## config.mk

```make
export PLATFORM = asap7
export DESIGN_NAME = apb_master
export DESIGN_NICKNAME = d
export VERILOG_FILES = /design/src/rtl/apb_master.sv
export SDC_FILE = /design/constraint.sdc
export NUM_CORES = 1
export LEC_CHECK = 0
export ABC_AREA = 1
export BUFFER_PORTS_ARGS = -buffer_cell BUFx2_ASAP7_75t_R
export CAP_MARGIN = 20
export CORE_MARGIN = 2
export CORE_UTILIZATION = 54
export CORNER = TC
export CTS_CLUSTER_SIZE = 20
export DETAILED_ROUTE_END_ITERATION = 10
export HOLD_SLACK_MARGIN = 5.0
export PLACE_DENSITY = 0.87
export SLEW_MARGIN = 20
export SYNTH_ARGS = -nofsm -noshare
export SYNTH_HDL_FRONTEND = slang
export SYNTH_SLANG_ARGS = --single-unit
```

## constraint.sdc

```tcl
# times in ps, capacitances in fF
create_clock -name sys_clk -period 441 [get_ports sys_clk]
set_input_delay 88.2 -clock sys_clk [delete_from_list [all_inputs] [get_ports sys_clk]]
set_output_delay 88.2 -clock sys_clk [all_outputs]
set_load 0.5 [all_outputs]
```

## src/rtl/apb_master.sv

```systemverilog
// rtl/apb_master.sv - APB4 initiator: one valid/ready command becomes one SETUP+ACCESS transfer with wait-state timeout
module apb_master #(
    parameter int ADDR_W  = 12,
    parameter int DATA_W  = 32,
    parameter int TIMEOUT = 16
) (
    input  logic                  sys_clk,
    input  logic                  sys_rst,
    input  logic                  cmd_valid,
    output logic                  cmd_ready,
    input  logic                  cmd_write,
    input  logic [ADDR_W-1:0]     cmd_addr,
    input  logic [DATA_W-1:0]     cmd_wdata,
    input  logic [DATA_W/8-1:0]   cmd_strb,
    output logic                  rsp_valid,
    output logic [DATA_W-1:0]     rsp_rdata,
    output logic                  rsp_err,
    output logic                  rsp_timeout,
    output logic                  busy,
    output logic                  tim_psel,
    output logic                  tim_penable,
    output logic                  tim_pwrite,
    output logic [ADDR_W-1:0]     tim_paddr,
    output logic [DATA_W-1:0]     tim_pwdata,
    output logic [DATA_W/8-1:0]   tim_pstrb,
    input  logic [DATA_W-1:0]     tim_prdata,
    input  logic                  tim_pready,
    input  logic                  tim_pslverr
);
    localparam int STRB_W = DATA_W / 8;
    localparam int CNT_W  = (TIMEOUT < 1) ? 1 : $clog2(TIMEOUT + 1);
    localparam logic [CNT_W-1:0] CNT_LAST = (TIMEOUT > 0) ? CNT_W'(TIMEOUT - 1) : '0;

    typedef enum logic [1:0] {
        IDLE,
        SETUP,
        ACCESS
    } state_t;

    state_t              state_q;
    logic                ready_q;
    logic                busy_q;
    logic                psel_q;
    logic                penable_q;
    logic                pwrite_q;
    logic [ADDR_W-1:0]   paddr_q;
    logic [DATA_W-1:0]   pwdata_q;
    logic [STRB_W-1:0]   pstrb_q;
    logic                rsp_valid_q;
    logic [DATA_W-1:0]   rsp_rdata_q;
    logic                rsp_err_q;
    logic                rsp_timeout_q;
    logic [CNT_W-1:0]    wait_cnt_q;
    logic [CNT_W-1:0]    wait_cnt_d;
    logic                timeout_hit;

    always_comb begin
        wait_cnt_d  = wait_cnt_q + CNT_W'(1);
        // TIMEOUT of zero means wait forever, so the threshold never fires.
        timeout_hit = (TIMEOUT > 0) && (wait_cnt_q == CNT_LAST);
    end

    always_ff @(posedge sys_clk) begin
        if (sys_rst) begin
            state_q       <= IDLE;
            ready_q       <= 1'b0;
            busy_q        <= 1'b0;
            psel_q        <= 1'b0;
            penable_q     <= 1'b0;
            pwrite_q      <= 1'b0;
            paddr_q       <= '0;
            pwdata_q      <= '0;
            pstrb_q       <= '0;
            rsp_valid_q   <= 1'b0;
            rsp_rdata_q   <= '0;
            rsp_err_q     <= 1'b0;
            rsp_timeout_q <= 1'b0;
            wait_cnt_q    <= '0;
        end else begin
            rsp_valid_q <= 1'b0;
            case (state_q)
                IDLE: begin
                    ready_q <= 1'b1;
                    if (cmd_valid && ready_q) begin
                        state_q  <= SETUP;
                        ready_q  <= 1'b0;
                        busy_q   <= 1'b1;
                        psel_q   <= 1'b1;
                        pwrite_q <= cmd_write;
                        paddr_q  <= cmd_addr;
                        pwdata_q <= cmd_wdata;
                        pstrb_q  <= cmd_write ? cmd_strb : '0;
                    end
                end
                SETUP: begin
                    state_q    <= ACCESS;
                    penable_q  <= 1'b1;
                    wait_cnt_q <= '0;
                end
                ACCESS: begin
                    if (tim_pready) begin
                        state_q       <= IDLE;
                        ready_q       <= 1'b1;
                        busy_q        <= 1'b0;
                        psel_q        <= 1'b0;
                        penable_q     <= 1'b0;
                        rsp_valid_q   <= 1'b1;
                        rsp_rdata_q   <= pwrite_q ? '0 : tim_prdata;
                        rsp_err_q     <= tim_pslverr;
                        rsp_timeout_q <= 1'b0;
                    end else if (timeout_hit) begin
                        state_q       <= IDLE;
                        ready_q       <= 1'b1;
                        busy_q        <= 1'b0;
                        psel_q        <= 1'b0;
                        penable_q     <= 1'b0;
                        rsp_valid_q   <= 1'b1;
                        rsp_rdata_q   <= '0;
                        rsp_err_q     <= 1'b1;
                        rsp_timeout_q <= 1'b1;
                    end else begin
                        wait_cnt_q <= wait_cnt_d;
                    end
                end
                default: begin
                    state_q   <= IDLE;
                    ready_q   <= 1'b1;
                    busy_q    <= 1'b0;
                    psel_q    <= 1'b0;
                    penable_q <= 1'b0;
                end
            endcase
        end
    end

    assign cmd_ready   = ready_q;
    assign busy        = busy_q;
    assign tim_psel    = psel_q;
    assign tim_penable = penable_q;
    assign tim_pwrite  = pwrite_q;
    assign tim_paddr   = paddr_q;
    assign tim_pwdata  = pwdata_q;
    assign tim_pstrb   = pstrb_q;
    assign rsp_valid   = rsp_valid_q;
    assign rsp_rdata   = rsp_rdata_q;
    assign rsp_err     = rsp_err_q;
    assign rsp_timeout = rsp_timeout_q;

endmodule

```

## asap7_excerpts/config.mk

```make
# Excerpt of asap7/config.mk
# The design's config.mk overrides what is set with ?=.
export DONT_USE_CELLS          = *x1p*_ASAP7* *xp*_ASAP7*
export DONT_USE_CELLS          += SDF* ICG*
export IO_PLACER_H             ?= M4
export IO_PLACER_V             ?= M5
export PLACE_DENSITY ?= 0.60
export MIN_ROUTING_LAYER       ?= M2
export MIN_CLK_ROUTING_LAYER   ?= M4
export MAX_ROUTING_LAYER       ?= M7
```

## asap7_excerpts/tech.lef

```lef
# Excerpt of asap7/lef/asap7_tech_1x_201209.lef
LAYER M1
  TYPE ROUTING ;
  DIRECTION VERTICAL ;
  PITCH 0.036 ;
  WIDTH 0.018 ;
END M1
LAYER M2
  TYPE ROUTING ;
  DIRECTION HORIZONTAL ;
  WIDTH 0.018 ;
  PITCH 0.045 0.036 ;
END M2
LAYER M3
  TYPE ROUTING ;
  DIRECTION VERTICAL ;
  PITCH 0.036 ;
  WIDTH 0.018 ;
END M3
LAYER M4
  TYPE ROUTING ;
  DIRECTION HORIZONTAL ;
  PITCH 0.048 ;
  WIDTH 0.024 ;
END M4
LAYER M5
  TYPE ROUTING ;
  DIRECTION VERTICAL ;
  PITCH 0.048 ;
  WIDTH 0.024 ;
END M5
LAYER M6
  TYPE ROUTING ;
  DIRECTION HORIZONTAL ;
  PITCH 0.064 ;
  WIDTH 0.032 ;
END M6
LAYER M7
  TYPE ROUTING ;
  DIRECTION VERTICAL ;
  PITCH 0.064 ;
  WIDTH 0.032 ;
  TYPE ROUTING ;
  DIRECTION VERTICAL ;
END M7
# Excerpt of asap7/lef/asap7sc7p5t_28_R_1x_220121a.lef
SITE asap7sc7p5t
  CLASS CORE ;
  SIZE 0.054 BY 0.270 ;
END asap7sc7p5t
```

## asap7_excerpts/setRC.tcl

```tcl
# Excerpt of asap7/setRC.tcl
# kohm/um and fF/um, for estimates until the routed wires are extracted.
set_layer_rc -layer M2 -resistance 4.62311E-02 -capacitance 1.84542E-01
set_layer_rc -layer M3 -resistance 3.63251E-02 -capacitance 1.53955E-01
set_layer_rc -layer M4 -resistance 2.03083E-02 -capacitance 1.89434E-01
set_layer_rc -layer M5 -resistance 1.93005E-02 -capacitance 1.71593E-01
set_layer_rc -layer M6 -resistance 1.18619E-02 -capacitance 1.76146E-01
set_layer_rc -layer M7 -resistance 1.25311E-02 -capacitance 1.47030E-01
set_wire_rc -signal -resistance 3.23151E-02 -capacitance 1.73323E-01
set_wire_rc -clock -resistance 5.13971E-02 -capacitance 1.44549E-01
```

## asap7_excerpts/cells.lib

```liberty
/* An excerpt, not the whole library; the values are those that the flow read. Cells: for some kinds
   of gate, the type with the most total area after synthesis of run 1. It also covers part of the
   worst setup path after synthesis of run 1. Delay tables are given for some arcs of that path, cut
   to the rows and columns near its slews and loads. Where several tables fit an arc's edges, the
   slowest sets its delay; tables that set no delay on this path are left out. Further tables are
   examples, with their first few index points only. All files have the units and conditions of the
   first. Other cells, attributes and tables are omitted. */
/* asap7/lib/NLDM/asap7sc7p5t_AO_RVT_TT_nldm_211120.lib.gz */
library (asap7sc7p5t_AO_RVT_TT_nldm_211120) {
  delay_model : table_lookup;
  capacitive_load_unit (1,ff);
  leakage_power_unit : "1pW";
  time_unit : "1ps";
  voltage_unit : "1V";
  input_threshold_pct_fall : 50;
  input_threshold_pct_rise : 50;
  nom_temperature : 25;
  nom_voltage : 0.7;
  output_threshold_pct_fall : 50;
  output_threshold_pct_rise : 50;
  slew_lower_threshold_pct_fall : 10;
  slew_lower_threshold_pct_rise : 10;
  slew_upper_threshold_pct_fall : 90;
  slew_upper_threshold_pct_rise : 90;
  operating_conditions (PVT_0P7V_25C) {
    process : 1;
    temperature : 25;
    voltage : 0.7;
  }
  lu_table_template (delay_template_7x7_x1) {
    variable_1 : input_net_transition;
    variable_2 : total_output_net_capacitance;
  }
  power_lut_template (power_template_7x7_x1) {
    variable_1 : input_transition_time;
    variable_2 : total_output_net_capacitance;
  }
  cell (AO22x1_ASAP7_75t_R) {
    area : 0.13122;
    leakage_power () {
      value : 109.675;
    }
    pin (Y) {
      direction : output;
      function : "(A1 * A2) + (B1 * B2)";
      internal_power () {
        related_pin : "B2";
        when : "(!A1 * !A2 * B1)";
        rise_power (power_template_7x7_x1) {
          index_1 ("5, 10, 20");
          index_2 ("0.72, 1.44");
          values ( \
            "0.103749, 0.108001", \
            "0.10092, 0.104738", \
            "0.0961387, 0.0986518" \
          );
        }
      }
    }
    pin (A1) {
      direction : input;
      capacitance : 0.373286;
    }
    pin (A2) {
      direction : input;
      capacitance : 0.408576;
    }
    pin (B1) {
      direction : input;
      capacitance : 0.396932;
    }
    pin (B2) {
      direction : input;
      capacitance : 0.423442;
    }
  }
  cell (AO22x2_ASAP7_75t_R) {
    area : 0.1458;
    pin (Y) {
      direction : output;
      function : "(A1 * A2) + (B1 * B2)";
      timing () {
        related_pin : "A1";
        timing_sense : positive_unate;
        timing_type : combinational;
        when : "(A2 * !B1 * B2)";
        cell_rise (delay_template_7x7_x1) {
          index_1 ("20, 40, 80");
          index_2 ("1.44, 2.88");
          values ( \
            "25.7626, 29.5767", \
            "29.9736, 33.8367", \
            "36.3191, 40.3071" \
          );
        }
      }
    }
    pin (A1) {
      direction : input;
      capacitance : 0.510194;
    }
    pin (A2) {
      direction : input;
      capacitance : 0.558678;
    }
    pin (B1) {
      direction : input;
      capacitance : 0.546109;
    }
    pin (B2) {
      direction : input;
      capacitance : 0.584891;
    }
  }
}
/* asap7/lib/NLDM/asap7sc7p5t_INVBUF_RVT_TT_nldm_220122.lib.gz */
library (asap7sc7p5t_INVBUF_RVT_TT_nldm_211120) {
  lu_table_template (delay_template_7x7_x1) {
    variable_1 : input_net_transition;
    variable_2 : total_output_net_capacitance;
  }
  cell (BUFx3_ASAP7_75t_R) {
    area : 0.08748;
    pin (Y) {
      direction : output;
      function : "A";
      timing () {
        related_pin : "A";
        timing_sense : positive_unate;
        timing_type : combinational;
        cell_rise (delay_template_7x7_x1) {
          index_1 ("20, 40, 80");
          index_2 ("1.44, 2.88, 5.76");
          values ( \
            "20.3993, 22.7706, 26.961", \
            "25.6271, 28.069, 32.3295", \
            "32.6833, 35.2581, 39.5581" \
          );
        }
      }
    }
    pin (A) {
      direction : input;
      capacitance : 0.62959;
    }
  }
  cell (INVx1_ASAP7_75t_R) {
    area : 0.04374;
    leakage_power () {
      value : 51.1588;
    }
    pin (Y) {
      direction : output;
      function : "!A";
      timing () {
        related_pin : "A";
        timing_sense : negative_unate;
        timing_type : combinational;
        cell_rise (delay_template_7x7_x1) {
          index_1 ("10, 20, 40");
          index_2 ("1.44, 2.88");
          values ( \
            "11.6159, 17.3129", \
            "15.2686, 21.1646", \
            "20.6986, 28.2361" \
          );
        }
      }
    }
    pin (A) {
      direction : input;
      capacitance : 0.619928;
    }
  }
}
/* asap7/lib/NLDM/asap7sc7p5t_OA_RVT_TT_nldm_211120.lib.gz */
library (asap7sc7p5t_OA_RVT_TT_nldm_211120) {
  lu_table_template (delay_template_7x7_x1) {
    variable_1 : input_net_transition;
    variable_2 : total_output_net_capacitance;
  }
  cell (OAI21x1_ASAP7_75t_R) {
    area : 0.11664;
    pin (Y) {
      direction : output;
      function : "(!A1 * !A2) + (!B)";
      timing () {
        related_pin : "B";
        timing_sense : negative_unate;
        timing_type : combinational;
        when : "(!A1 * A2)";
        cell_fall (delay_template_7x7_x1) {
          index_1 ("20, 40");
          index_2 ("1.44, 2.88, 5.76");
          values ( \
            "15.0063, 19.373, 27.5656", \
            "19.4435, 25.0625, 34.3845" \
          );
        }
      }
    }
    pin (A1) {
      direction : input;
      capacitance : 1.1124;
    }
    pin (A2) {
      direction : input;
      capacitance : 0.952497;
    }
    pin (B) {
      direction : input;
      capacitance : 1.25069;
    }
  }
}
/* asap7/lib/NLDM/asap7sc7p5t_SEQ_RVT_TT_nldm_220123.lib */
library (asap7sc7p5t_SEQ_RVT_TT_nldm_220123) {
  power_lut_template (passive_power_template_7x1) {
    variable_1 : input_transition_time;
  }
  cell (DFFHQNx1_ASAP7_75t_R) {
    area : 0.2916;
    leakage_power () {
      value : 229.737;
    }
    pin (QN) {
      direction : output;
      function : "IQN";
    }
    pin (CLK) {
      direction : input;
      capacitance : 0.474736;
      internal_power () {
        when : "(!D * !QN)";
        fall_power (passive_power_template_7x1) {
          index_1 ("5, 10");
          values ( \
            "0.573837, 0.570405" \
          );
        }
      }
    }
    pin (D) {
      direction : input;
      capacitance : 0.558822;
    }
    ff (IQN,IQNN) {
      clocked_on : "CLK";
      next_state : "!D";
    }
  }
}
/* asap7/lib/NLDM/asap7sc7p5t_SIMPLE_RVT_TT_nldm_211120.lib.gz */
library (asap7sc7p5t_SIMPLE_RVT_TT_nldm_211120) {
  lu_table_template (delay_template_7x7_x1) {
    variable_1 : input_net_transition;
    variable_2 : total_output_net_capacitance;
  }
  cell (AND3x1_ASAP7_75t_R) {
    area : 0.08748;
    leakage_power () {
      value : 100.76;
    }
    pin (Y) {
      direction : output;
      function : "(A * B * C)";
    }
    pin (A) {
      direction : input;
      capacitance : 0.589755;
    }
    pin (B) {
      direction : input;
      capacitance : 0.553015;
    }
    pin (C) {
      direction : input;
      capacitance : 0.55229;
    }
  }
  cell (NAND2x2_ASAP7_75t_R) {
    area : 0.1458;
    pin (Y) {
      direction : output;
      function : "(!A) + (!B)";
      timing () {
        related_pin : "B";
        timing_sense : negative_unate;
        timing_type : combinational;
        cell_rise (delay_template_7x7_x1) {
          index_1 ("20, 40, 80");
          index_2 ("1.44, 2.88, 5.76");
          values ( \
            "13.4508, 16.9193, 22.8014", \
            "17.9853, 22.6464, 30.0821", \
            "24.4276, 30.8978, 40.9095" \
          );
        }
      }
    }
    pin (A) {
      direction : input;
      capacitance : 1.92205;
    }
    pin (B) {
      direction : input;
      capacitance : 2.03952;
    }
  }
  cell (NOR2x1_ASAP7_75t_R) {
    area : 0.08748;
    leakage_power () {
      value : 82.0628;
    }
    pin (Y) {
      direction : output;
      function : "(!A * !B)";
    }
    pin (A) {
      direction : input;
      capacitance : 1.00136;
    }
    pin (B) {
      direction : input;
      capacitance : 1.01718;
    }
  }
}
```

# --- The excerpt's cells in the synthesized netlist of run 1 ---
synth_cell_usage:
  columns: ["cell_type", "count", "total_area_um2"]
  rows:
  - ["DFFHQNx1", 94, 27.410]
  - ["AO22x1", 51, 6.692]
  - ["INVx1", 99, 4.330]
  - ["AO22x2", 29, 4.228]
  - ["NOR2x1", 40, 3.499]
  - ["AND3x1", 32, 2.799]
  - ["OAI21x1", 7, 0.816]
  - ["BUFx3", 5, 0.437]
  - ["NAND2x2", 1, 0.146]
  - ["types not in the excerpt (11)", 62, 5.817]
  - ["all cells", 420, 56.177]

# --- Cell delays on the worst setup path before layout of run 1 ---
# OpenSTA, ideal clock, no wires.
synth_path_start:
  kind: "input to register"
  port_arrival_ps: 88.2
synth_path_arcs:
  columns: ["cell_type", "arc", "edges", "input_slew_ps", "load_fF", "cell_delay_ps", "out_arrival_ps"]
  rows:
  - ["BUFx2", "A->Y", "fall->fall", 0.0, 5.51, 24.6, 112.8]
  - ["INVx1", "A->Y", "fall->rise", 22.8, 2.20, 19.3, 132.1]
  - ["OAI21x1", "B->Y", "rise->fall", 24.5, 4.90, 26.6, 158.7]
  - ["NAND2x2", "B->Y", "fall->rise", 37.0, 4.00, 24.6, 183.2]
  - ["BUFx3", "A->Y", "rise->rise", 29.3, 5.56, 29.2, 212.4]
  - ["AO22x2", "A1->Y", "rise->rise", 20.8, 0.56, 23.6, 236.0]
synth_capture:
  arrival_time_ps: 236.0
  required_ps: 422.8
  slack_ps: 186.8

==> flow_metrics.env, run 1 <==
export IMPL_rows=37
export IMPL_p_int_mw=0.3533
export IMPL_syn_to_final_growth_pct=26.63
export IMPL_synthTopCellsByCount="INVx1, DFFHQNx1, AO22x1"
export IMPL_critPathMaxStageDelay_ps=85
export IMPL_gp_congestion=0.5737
export IMPL_grt_setup_unrepaired="false"
export IMPL_initial_core_util_pct=55.69
export IMPL_postCtsSetupBuffers=0
export IMPL_cts_tree="done"
export IMPL_portBuffers=173
export IMPL_ant_nets=0
export IMPL_grt_pass1_vias=4067
export IMPL_pwr_share_comb_pct=11.8
export IMPL_relSlewSlack_pct=48.95
export IMPL_ir_drop_v=0.004090
export IMPL_p_clk_share_pct=32.0
export IMPL_ys_top_cells_by_area="DFFHQNx1, AO22x1, INVx1"
export IMPL_cts_clk_slew_worst_paths_ps=47
export IMPL_ios=174
export IMPL_crit_arrival_ps=345
export IMPL_htree_num_levels=3
export IMPL_post_route_min_period_ps=289.0
export IMPL_finalHoldViolCount=0
export IMPL_skew_ps=6.615
export IMPL_seq_power_share_pct=56.2
export IMPL_synth_fp_nets=506
export IMPL_path_buf_inv=0
export IMPL_cts_resized=0
export IMPL_drive_above_1_share_pct=39.66
export IMPL_fillCellCount=504
export IMPL_grt_max_degree=51
export IMPL_cpLargestDelayFamily="simple AND/OR/NAND/NOR gates"
export IMPL_crit_chain="NOR2x2 > NAND2x1 > OAI21x1 > NAND2x2 > AO22x2"
export IMPL_drt_wl_total_um=1378
export IMPL_p_sw_mw=0.1194
export IMPL_tightest_slew_ps=163.4
export IMPL_dr_pass1_iters=4
export IMPL_finalCritPeriodShare_pct=65.54
export IMPL_cp_slowest_cell="DFFHQNx1"
export IMPL_synth_main_ff_cell="DFFHQNx1"
export IMPL_maxCapViolCount=0
export IMPL_cts_root_buffer="BUFx2"
export IMPL_critPathLaunchType="flop"
export IMPL_clk_latency_ps=68
export IMPL_p_leak_nw=63.39
export IMPL_grtUsageTotal_pct=8.053
export IMPL_power_density_nw_per_um2=6646
export IMPL_tns_ps=0
export IMPL_wl_per_cell_um=2.091
export IMPL_die_w_um=14.20
export IMPL_required_ps=497
export IMPL_cts_buffers=9
export IMPL_yosysWarningCount=1
export IMPL_synthCells=420
export IMPL_instances_no_fill=659
export IMPL_vias=4203
export IMPL_grt_pass1_wl_um=2057
export IMPL_synth_most_common_cell="INVx1"
export IMPL_max_clock_freq_mhz=3460
export IMPL_synth_largest_area_cell="DFFHQNx1"
export IMPL_switching_share_pct=25.25
export IMPL_end_kind="flop"
export IMPL_gr_total_overflow=0
export IMPL_synth_area_per_cell_um2=0.1338
export IMPL_crit_type="flop to flop"
export IMPL_cp_max_fo=34
export IMPL_cts_sinks=94
export IMPL_setup_viol=0
export IMPL_core_area_um2=100.9
export IMPL_drc_errors=0
export IMPL_ys_ff_latch=94
export IMPL_outcome="finished, final reports clean"
export IMPL_hp_class="primary input to flop"
export IMPL_async_reset_ff_share_pct=0
export IMPL_dpl_hpwl_um=1093
export IMPL_dp_cells=643
export IMPL_dieHeight_um=14.20
export IMPL_slew_viol_final=0
export IMPL_yosysSeqAreaShare_pct=48.79
export IMPL_synth_cell_area_um2=56.18
export IMPL_dieArea_um2=201.6
export IMPL_drt_iter0_markers=72
export IMPL_synth_top_area_share_pct=48.79
export IMPL_ys_types=20
export IMPL_nets=666
export IMPL_routed_via_density=6.378
export IMPL_cts_path_max_buffers=2
export IMPL_hold_buffers=0
export IMPL_antenna_cells=0
==> state kept, by name, indices dropped and copies added, names as in the netlist <==
name,count
cmd_ready,1
rsp_err,1
rsp_rdata,32
rsp_timeout,1
rsp_valid,1
state_q,2
tim_paddr,12
tim_penable,1
tim_psel,1
tim_pstrb,4
tim_pwdata,32
tim_pwrite,1
wait_cnt_q,5
==> cells in the final DEF (no fill, tap or decap), drive strengths merged <==
| master | instances |
|---|---|
| AOI211 | 1 |
| AO21 | 3 |
| OR4 | 1 |
| NOR2 | 43 |
| AND3 | 32 |
| OAI21 | 7 |
| AO22 | 80 |
| INV | 102 |
| AND2 | 4 |
| DFFHQN | 94 |
| BUF | 189 |
| XNOR2 | 1 |
| OA21 | 1 |
| AOI21 | 10 |
| NAND2 | 16 |
| CKINVDC | 1 |
==> kinds of logic (layout without fill, tap and decap cells) <==
logic type,count (synthesis),count (layout),synth area share [%]
buf+inv,127,292,11.60
compound gates,102,102,23.93
xor+xnor,1,1,0.2855
simple gates,96,96,15.39
flops,94,94,48.79
==> per-stage QoR <==
step	utilization [%]	instance area [um2]	power (mW)	setup slack (ps)	hold WS [ps]
5_1_grt	70.52	71.14	0.4843	139.4	24.63
2_1_floorplan	-	56.18	0.3099	186.8	51.38
4_1_cts	70.52	71.14	0.4746	153.3	28.76
3_3_place_gp	68.51	69.11	0.3328	139.4	52.87
3_5_place_dp	68.51	69.11	0.3337	138.2	53.67
6_report	70.52	71.14	0.4727	152.0	31.54
==> path summary, 6_finish.rpt <==
| kind | startpoint | end | slack [ps] | cells past startpoint |
|---|---|---|---|---|
| setup / recovery | wait_cnt_q[0] | rsp_rdata[14] | 152 | 5 |
| hold reg to reg | rsp_timeout | rsp_timeout | 51 | 1 |
| setup reg to reg | wait_cnt_q[0] | rsp_rdata[14] | 152 | 5 |
| hold / removal | cmd_strb[1] | tim_pstrb[1] | 32 | 2 |
==> final cells by class <==
class                      instances  area [um2]  share of cell area (%)
clock buffer                      12       1.414                   1.988
clock inverter                     4      0.6124                  0.8608
inverter                          99       4.330                   6.087
multi-input combinational        199       22.25                   31.28
sequential                        94       27.41                   38.53
tap                               74       2.158                   3.033
timing repair buffer             177       12.96                   18.22
==> power by group through the flow <==
stage          Sequential [mW]  Clock, mW  Combinational [mW]
2_1_floorplan            0.277          0              0.0325
3_3_place_gp             0.278          0              0.0552
3_5_place_dp             0.278          0              0.0561
4_1_cts                  0.266      0.152              0.0563
5_1_grt                  0.266      0.159              0.0592
6_report                 0.266      0.151              0.0558
==> routing by layer <==
layer	global-route usage, %	wire [um]
M7	0	0
M6	0	0
M5	3.558	100
M4	7.921	283
M3	12.56	506
M2	16.45	486
No activity file was read; power rests on OpenSTA's default activity.
==> inputs of run 2 (changes only) <==
--- a/config.mk
+++ b/config.mk
@@ -9,12 +9,12 @@
 export BUFFER_PORTS_ARGS = -buffer_cell BUFx2_ASAP7_75t_R
 export CAP_MARGIN = 20
 export CORE_MARGIN = 2
-export CORE_UTILIZATION = 54
+export CORE_UTILIZATION = 45
 export CORNER = TC
 export CTS_CLUSTER_SIZE = 20
 export DETAILED_ROUTE_END_ITERATION = 10
 export HOLD_SLACK_MARGIN = 5.0
-export PLACE_DENSITY = 0.87
+export PLACE_DENSITY = 0.78
 export SLEW_MARGIN = 20
 export SYNTH_ARGS = -nofsm -noshare
 export SYNTH_HDL_FRONTEND = slang
==> constraint.sdc (replaced) <==
# times in ps, capacitances in fF
create_clock -name sys_clk -period 260 [get_ports sys_clk]
set_input_delay 52 -clock sys_clk [delete_from_list [all_inputs] [get_ports sys_clk]]
set_output_delay 52 -clock sys_clk [all_outputs]
set_load 0.5 [all_outputs]
==> run 2 against run 1 <==
  * First-iteration DRC count is 50% higher
  * Count of clock-buffer cells in the layout is 1 higher
  * Via count is 6.8% higher
  * Critical path depth is 1 higher
  * Critical path type unchanged
  * Largest cell class unchanged
  * Largest power group unchanged
==> flow_metrics.env, run 2 (same netlist as run 1, synthesis figures left out) <==
export IMPL_portBuffers=173
export IMPL_relSlewSlack_pct=64.16
export IMPL_grt_setup_unrepaired="false"
export IMPL_cts_root_buffer="BUFx4"
export IMPL_grt_max_degree=35
export IMPL_post_route_min_period_ps=248.2
export IMPL_ios=174
export IMPL_place_area_um2=70.19
export IMPL_finalCritPeriodShare_pct=95.47
export IMPL_drt_iter0_markers=108
export IMPL_maxCapViolCount=0
export IMPL_setup_viol=0
export IMPL_nets=724
export IMPL_initial_core_util_pct=46.99
export IMPL_drive_above_1_share_pct=45.10
export IMPL_crit_arrival_ps=310
export IMPL_cts_clk_slew_worst_paths_ps=28
export IMPL_critPathLaunchType="flop"
export IMPL_grtUsageTotal_pct=7.568
export IMPL_slew_viol_final=0
export IMPL_cts_buffers=9
export IMPL_seq_power_share_pct=55.2
export IMPL_die_w_um=15.17
export IMPL_cts_resized=0
export IMPL_crit_start="wait_cnt_q[1]"
export IMPL_cts_path_max_buffers=2
export IMPL_ir_drop_v=0.007015
export IMPL_antenna_cells=0
export IMPL_dieArea_um2=230.2
export IMPL_gr_total_overflow=0
export IMPL_outcome="finished, final reports clean"
export IMPL_tightest_slew_ps=114.7
export IMPL_postCtsSetupBuffers=0
export IMPL_hold_buffers=49
export IMPL_r2r_start="wait_cnt_q[1]"
export IMPL_drt_wl_total_um=1466
export IMPL_grt_pass1_vias=4370
export IMPL_final_common_cell="BUFx2"
export IMPL_most_common_layout_cells="BUFx2, INVx1, DFFHQNx1, AO22x1, NOR2x1"
export IMPL_htree_num_levels=3
export IMPL_wl_per_cell_um=2.028
export IMPL_p_int_mw=0.6185
export IMPL_switching_share_pct=24.55
export IMPL_hold_path_startpoint="tim_prdata[25]"
export IMPL_cts_tree="done"
export IMPL_rows=40
export IMPL_power_density_nw_per_um2=10850
export IMPL_p_leak_nw=68.57
export IMPL_cts_sinks=94
export IMPL_finalInstanceArea_um2=75.57
export IMPL_clk_latency_ps=65
export IMPL_p_clk_share_pct=31.3
export IMPL_cp_max_fo=10
export IMPL_drc_errors=0
export IMPL_syn_to_final_growth_pct=34.52
export IMPL_end_kind="flop"
export IMPL_max_clock_freq_mhz=4029
export IMPL_routed_via_density=6.207
export IMPL_required_ps=322
export IMPL_ant_nets=0
export IMPL_dr_pass1_iters=4
export IMPL_dp_cells=658
export IMPL_pwr_share_comb_pct=13.5
export IMPL_p_sw_mw=0.2013
export IMPL_vias=4488
export IMPL_finalHoldViolCount=0
export IMPL_skew_ps=4.149
export IMPL_hold_ws_ps=16.46
export IMPL_grt_pass1_wl_um=2232
export IMPL_hp_class="primary input to flop"
export IMPL_instances_no_fill=723
export IMPL_gp_congestion=0.5599
export IMPL_tns_ps=0
export IMPL_dpl_hpwl_um=1098
export IMPL_crit_type="flop to flop"
export IMPL_dieHeight_um=15.17
export IMPL_core_area_um2=119.6
[run 2: changes by cell type in the layout (fill, tap and decap cells not counted), sizes merged]
cell	change
BUF	+59
CKINVDC	-1
[run 2: final timing paths]
| path | depth (start not counted) | slack [ps] | endpoint |
|---|---|---|---|
| max reg2reg | 6 | 12 | rsp_rdata[0] |
| min | 3 | 16 | rsp_rdata[25] |
| max | 6 | 12 | rsp_rdata[0] |
| min reg2reg | 1 | 52 | rsp_timeout |
[run 2: critical path, stage by stage, from the launching register on]
cell	delay [ps]
DFFHQNx1	74
NOR2x2	24
AND2x2	27
AOI21x1	25
NOR2x2	30
BUFx3	33
AO22x1	29
[run 2: area by class of cell]
| class | count | area [um2] |
|---|---|---|
| Inverter | 99 | 4.330 |
| Clock buffer | 13 | 1.516 |
| Fill cell | 541 | 43.99 |
| Tap cell | 80 | 2.333 |
| Timing Repair Buffer | 235 | 17.44 |
| Clock inverter | 3 | 0.2916 |
| Sequential cell | 94 | 27.41 |
| Multi-Input combinational cell | 199 | 22.25 |
[run 2: power by group through the flow]
stage	Clock, mW	Sequential, mW	Combinational, mW
3_3_place_gp	0	0.471	0.0969
3_5_place_dp	0	0.471	0.0976
6_report	0.257	0.452	0.111
5_1_grt	0.273	0.453	0.117
2_1_floorplan	0	0.470	0.0551
4_1_cts	0.262	0.452	0.111
[run 2: per-layer routing]
| metal | up-vias | track usage (%) | routed length, um |
|---|---|---|---|
| M7 | - | 0 | 0 |
| M4 | 73 | 6.681 | 283 |
| M1 | 1789 | - | - |
| M2 | 2250 | 15.58 | 530 |
| M6 | 0 | 0 | 0 |
| M3 | 376 | 12.20 | 562 |
| M5 | 0 | 3.459 | 90 |
[run 2: metrics by stage]
stage,util (%),worst slack [ps],power [mW]
global placement,58.71,21.62,0.5676
floorplan,-,20.34,0.5256
finish,63.21,11.78,0.8199
global route,63.21,3.295,0.8433
detailed placement,58.71,17.13,0.5685
CTS,63.21,11.91,0.8247
